## config.mk

```make
export PLATFORM = ihp-sg13g2
export DESIGN_NAME = uart_line_fifo
export DESIGN_NICKNAME = d
export VERILOG_FILES = /design/src/rtl/uart_line_fifo.sv
export SDC_FILE = /design/constraint.sdc
export NUM_CORES = 1
export LEC_CHECK = 0
export ABC_AREA = 1
export BUFFER_PORTS_ARGS = -buffer_cell sg13g2_buf_2
export CAP_MARGIN = 40
export CORE_MARGIN = 30
export CORE_UTILIZATION = 35
export CTS_CLUSTER_DIAMETER = 100
export DETAILED_ROUTE_END_ITERATION = 12
export SLEW_MARGIN = 20
export SYNTH_ARGS = -nofsm -noshare
export SYNTH_HDL_FRONTEND = slang
export SYNTH_SLANG_ARGS = --single-unit
```

## constraint.sdc

```tcl
create_clock -name clk -period 2.05 [get_ports clk]
set_clock_uncertainty 0.05 [all_clocks]
set_input_delay 0.5125 -clock clk [delete_from_list [all_inputs] [get_ports clk]]
set_output_delay 0.5125 -clock clk [all_outputs]
set_load 0.005 [all_outputs]
```

## src/rtl/uart_line_fifo.sv

```systemverilog
// FWFT byte FIFO behind uart_rx that frames bytes into eol-terminated lines and reports line count and overflow.
// Define UART_LINE_SUM_EN to build the per-line byte checksum (o_line_sum / o_sum_valid).
module uart_line_fifo #(
    parameter int unsigned depth    = 16,
    parameter logic [7:0]  eol_byte = 8'h0A
) (
    input  logic                     clk,
    input  logic                     rst_n,
    input  logic [7:0]               i_data,
    input  logic                     i_valid,
    input  logic                     i_rd,
    output logic [7:0]               o_data,
    output logic                     o_empty,
    output logic                     o_full,
    output logic [$clog2(depth):0]   o_count,
    output logic [$clog2(depth):0]   o_lines,
    output logic                     o_overflow,
    output logic [31:0]              o_line_sum,
    output logic                     o_sum_valid
);

    localparam int unsigned aw = $clog2(depth);
    localparam int unsigned cw = aw + 1;

    localparam logic [1:0] st_idle    = 2'd0;
    localparam logic [1:0] st_in_line = 2'd1;
    localparam logic [1:0] st_drop    = 2'd2;

    logic [7:0]    mem [depth];
    logic [aw-1:0] wr_ptr;
    logic [aw-1:0] rd_ptr;
    logic [aw-1:0] rd_ptr_next;
    logic [cw-1:0] count;
    logic [cw-1:0] count_next;
    logic [cw-1:0] lines;
    logic [cw-1:0] lines_next;
    logic [7:0]    head_next;
    logic [1:0]    state;
    logic [1:0]    state_next;

    logic pop_acc;
    logic has_room;
    logic is_eol;
    logic wr_acc;
    logic enter_drop;
    logic inc_line;
    logic dec_line;

    // Line framing FSM: decides whether each arriving byte is written or dropped
    always_comb begin
        state_next = state;
        wr_acc     = 1'b0;
        enter_drop = 1'b0;
        inc_line   = 1'b0;
        pop_acc    = i_rd && (count != '0);
        has_room   = (count < cw'(depth)) || pop_acc;
        is_eol     = (i_data == eol_byte);
        if (i_valid) begin
            case (state)
                st_drop: begin
                    if (is_eol) begin
                        state_next = st_idle;
                    end
                end
                default: begin
                    if (!has_room) begin
                        enter_drop = 1'b1;
                        state_next = st_drop;
                    end else begin
                        wr_acc = 1'b1;
                        if (is_eol) begin
                            inc_line   = 1'b1;
                            state_next = st_idle;
                        end else begin
                            state_next = st_in_line;
                        end
                    end
                end
            endcase
        end
    end

    // Next occupancy, line count and FWFT head (bypass when the write lands at the new head)
    always_comb begin
        dec_line    = pop_acc && (o_data == eol_byte);
        rd_ptr_next = pop_acc ? rd_ptr + aw'(1) : rd_ptr;

        count_next = count;
        case ({wr_acc, pop_acc})
            2'b10:   count_next = count + cw'(1);
            2'b01:   count_next = count - cw'(1);
            default: count_next = count;
        endcase

        lines_next = lines;
        case ({inc_line, dec_line})
            2'b10:   lines_next = lines + cw'(1);
            2'b01:   lines_next = lines - cw'(1);
            default: lines_next = lines;
        endcase

        if (count_next == '0) begin
            head_next = 8'h00;
        end else if (wr_acc && (rd_ptr_next == wr_ptr)) begin
            head_next = i_data;
        end else begin
            head_next = mem[rd_ptr_next];
        end
    end

    always_ff @(posedge clk or negedge rst_n) begin
        if (!rst_n) begin
            state <= st_idle;
        end else begin
            state <= state_next;
        end
    end

    always_ff @(posedge clk or negedge rst_n) begin
        if (!rst_n) begin
            wr_ptr     <= '0;
            rd_ptr     <= '0;
            count      <= '0;
            lines      <= '0;
            o_data     <= 8'h00;
            o_empty    <= 1'b1;
            o_full     <= 1'b0;
            o_overflow <= 1'b0;
        end else begin
            if (wr_acc) begin
                wr_ptr <= wr_ptr + aw'(1);
            end
            rd_ptr  <= rd_ptr_next;
            count   <= count_next;
            lines   <= lines_next;
            o_data  <= head_next;
            o_empty <= (count_next == '0);
            o_full  <= (count_next == cw'(depth));
            if (enter_drop) begin
                o_overflow <= 1'b1;
            end
        end
    end

    // Storage array carries no reset; pointers and count define validity
    always_ff @(posedge clk) begin
        if (wr_acc) begin
            mem[wr_ptr] <= i_data;
        end
    end

    assign o_count = count;
    assign o_lines = lines;

`ifdef UART_LINE_SUM_EN
    logic [31:0] acc;

    // Per-line checksum of written bytes; a dropped line never reports a sum
    always_ff @(posedge clk or negedge rst_n) begin
        if (!rst_n) begin
            acc         <= '0;
            o_line_sum  <= '0;
            o_sum_valid <= 1'b0;
        end else begin
            o_sum_valid <= 1'b0;
            if (enter_drop) begin
                acc <= '0;
            end else if (wr_acc) begin
                if (is_eol) begin
                    o_line_sum  <= acc + 32'(eol_byte);
                    o_sum_valid <= 1'b1;
                    acc         <= '0;
                end else begin
                    acc <= acc + 32'(i_data);
                end
            end
        end
    end
`else
    assign o_line_sum  = 32'h0;
    assign o_sum_valid = 1'b0;
`endif

endmodule

```

==> key figures <==
Timing
  • Final setup viols: 0
  • Fin. Hold Viols: 0
  • RSZ-0062 raised after global routing: no
  • Slew margin rel.: 86.15%
  • Max-fanout violation count: 1
  • WHS: 0.2365 ns
  • TNS Setup: 0 ns
  • Worst slew pin tran: 0.3472 ns
  • Slew Viols, Final: 0
  • Max Clk Rate: 531.1 MHz
  • Fin crit share: 91.85%
  • Fin crit period: 1.883 ns

Global routing
  • Vias in the first global route: 6961
  • First-pass GRT wire length: 46790 µm
  • GRT Resource Usage Total: 5.645%
  • Congestion Overflow GR: 0
  • Initial antenna violation count: 0
  • Largest net degree at the start of global routing: 17

Detailed routing
  • Via density: 5.622
  • Routed WL: 30590 µm
  • Vias: 6909
  • Routed Antenna Nets: 0
  • DR WL/cell: 24.89 µm
  • DRT iter0 DRCs: 334
  • Drc violations: 0
  • Initial DRT Pass Iterations: 5

Critical path
  • Crit end category: flop
  • R2R depth: 15
  • Arrival @ worst endpoint: 2.09 ns
  • Reg2reg end: o_data[3]
  • Crit path max fanout: 8
  • RR Startpoint: o_count[2]
  • Critical path class: reg -> reg
  • FF-to-FF setup slack: 0.17 ns
  • CP startpoint kind: flop
  • Req. time, crit path: 2.25 ns

Cells and area
  • Share of layout cells above drive strength 1: 11.47%
  • N_diodes: 0
  • Finished Cell Area: 17860 µm²
  • Fillers: 2602
  • Reg area: 7789 µm²
  • Area of the multi-input gates: 5888 µm²
  • Layout area overhead: 19.37%
  • Fin nets: 1242
  • Fin util: 42.39%

Clock tree
  • Clock Sinks: 159
  • Worst-Skew Late Latency: 0.37 ns
  • Clock Pin Slew Worst Setup and Hold Paths: 0.03 ns
  • H-Tree Depth: 5
  • Clock Tree Root: buf_8
  • CTS max path bufs: 3
  • CTS tree: built
  • Total CTS buffers: 49

Floorplan
  • N_taps: 0
  • FP Rows: 54
  • Die width: 266.7 µm
  • Die area: 71150 µm²
  • Starting Density: 35.51%
  • Core outline area: 42130 µm²
  • Die height: 266.7 µm
  • I/O pins: 66

Placed design
  • Area after DPL: 16330 µm²
  • IO Port Bufs: 32
  • DP HPWL: 23560 µm
  • Gpl congestion: 0.5127

Run
  • Max cap viols: 0

Logic synthesis
  • Number of distinct library cells after synthesis: 27
  • Post-synthesis sequential area ratio: 52.07%
  • FF+latch count, synth: 159
  • Cell Area, Synth: 14960 µm²
  • Synth Area per Inst: 15.34 µm²
  • Synth Warn #: 1
  • Cells after synthesis: 975

Pwr
  • P_leak: 1.614 µW
  • Pwr/cell area: 822.0 nW/µm²
  • Total power: 14680 µW
  • VDD IR-drop max: 12.31 mV

Min path
  • Hold path cells: 2
  • Hold worst-path end: mem[13][5]
  • Worst Hold Class: reg -> reg
  • Min-delay src: mem[13][5]

Run status
  • Outcome: complete, but fails checks
  • Violated checks: max-fanout violations
[final cells by class]
type	instances	share of cell area [%]
Clock buffer	49	8.423
Multi-Input combinational cell	667	32.97
Clock inverter	1	0.03048
Timing Repair Buffer	146	6.848
Sequential cell	159	43.62
Tie cell	161	6.543
Inverter	46	1.565
[sequential cells by signal, summed over array words and instances, names as in the netlist]
signal	count
wr_ptr	4
o_lines	5
o_full	1
o_count	5
o_data	8
rd_ptr	4
mem	128
o_empty	1
o_overflow	1
state	2
[repair_timing]
action / in CTS / in global routing
resized for setup: 0 / 0
setup buffers: 0 / 1
setup endpoints to repair: 0 / 2
hold buffers: 0 / 0
hold endpoints to repair: 0 / 0
[metal layers]
layer   GRT usage, %  wire, µm  part of all wire [%]
Metal2         13.51     15610                    51
Metal3         9.405     14030                    46
Metal5             0         1                0.0033
Metal4       0.07774       951                   3.1
[critical path, cell delays in order (launching register included)]
cell and delay, ns:
dfrbpq_1 0.21, nor2_2 0.08, nand3_1 0.09, buf_4 0.10, nand4_1 0.04, buf_1 0.16, xnor2_1 0.18, buf_8 0.13
buf_1 0.18, nand3_1 0.11, nand3_1 0.07, nand2_1 0.06, nor2b_1 0.12, nor2_2 0.05, nand2_1 0.03, nor2b_2 0.10
[cells in the mapped netlist]
master	instances	area [µm²]
nand2_1	170	1234
dfrbpq_1	159	7789
nand3_1	144	1306
o21ai_1	141	1279
nand2b_1	121	1098
buf_1	65	471.7
inv_1	36	196.0
nor2_1	21	152.4
nand2_2	19	206.8
buf_2	16	145.2
xnor2_1	14	203.2
buf_4	11	159.7
buf_8	9	212.3
inv_2	9	65.32
nor2b_1	9	81.65
nand3b_1	7	88.91
nor2_2	7	76.20
nand4_1	4	43.55
a21oi_2	3	43.55
a21oi_1	2	18.14
nor3_1	2	18.14
inv_8	1	18.14
nor2b_2	1	12.70
nor4_1	1	10.89
tiehi	1	7.258
tielo	1	7.258
xor2_1	1	14.52
[kinds of logic after synthesis]
group	count (synthesis)	synth area share (%)
xor gates and xnor gates	15	1.455
and+or+nand+nor	506	28.94
buffers and inverters	147	8.478
other	2	0.09703
AOI/OAI and AO/OA	146	8.963
DFF	159	52.07
[stage by stage]
| step | std cells | setup WS [ns] |
|---|---|---|
| final | 1229 | 0.1671 |
| after global routing | 1229 | 0.01063 |
| after CTS | 1228 | 0.09968 |
| after floorplan | 1134 | 0.3978 |
| after detailed placement | 1178 | 0.01276 |
| after global placement | 1178 | 0.03327 |
[power breakdown]
part           switching, µW  internal [µW]
clock                   1040           2310
combinational           2610           2020
sequential               514           6190
[cells in the final DEF, fill, tap and decap left out, types with 2 or more instances in the layout]
master	Yosys	routed
a21oi_1	2	2
a21oi_2	3	3
buf_1	65	94
buf_16	0	16
buf_2	16	46
buf_4	11	2
buf_8	9	37
dfrbpq_1	159	159
inv_1	36	37
inv_2	9	9
nand2_1	170	170
nand2_2	19	19
nand2b_1	121	121
nand3_1	144	144
nand3b_1	7	7
nand4_1	4	4
nor2_1	21	21
nor2_2	7	7
nor2b_1	9	9
nor3_1	2	2
o21ai_1	141	141
tiehi	1	128
tielo	1	33
xnor2_1	14	14
[worst max-delay path by stage]
stage / endpoint / slack, ns / from
floorplan: o_data[3] / 0.40 / i_rd
global placement: o_data[1] / 0.03 / i_rd
detailed placement: o_data[1] / 0.01 / i_rd
CTS: o_data[3] / 0.1 / o_count[2]
global route: o_data[1] / 0.01 / o_count[2]
finish: o_data[3] / 0.17 / o_count[2]
Power figures use the tool's default switching activity.
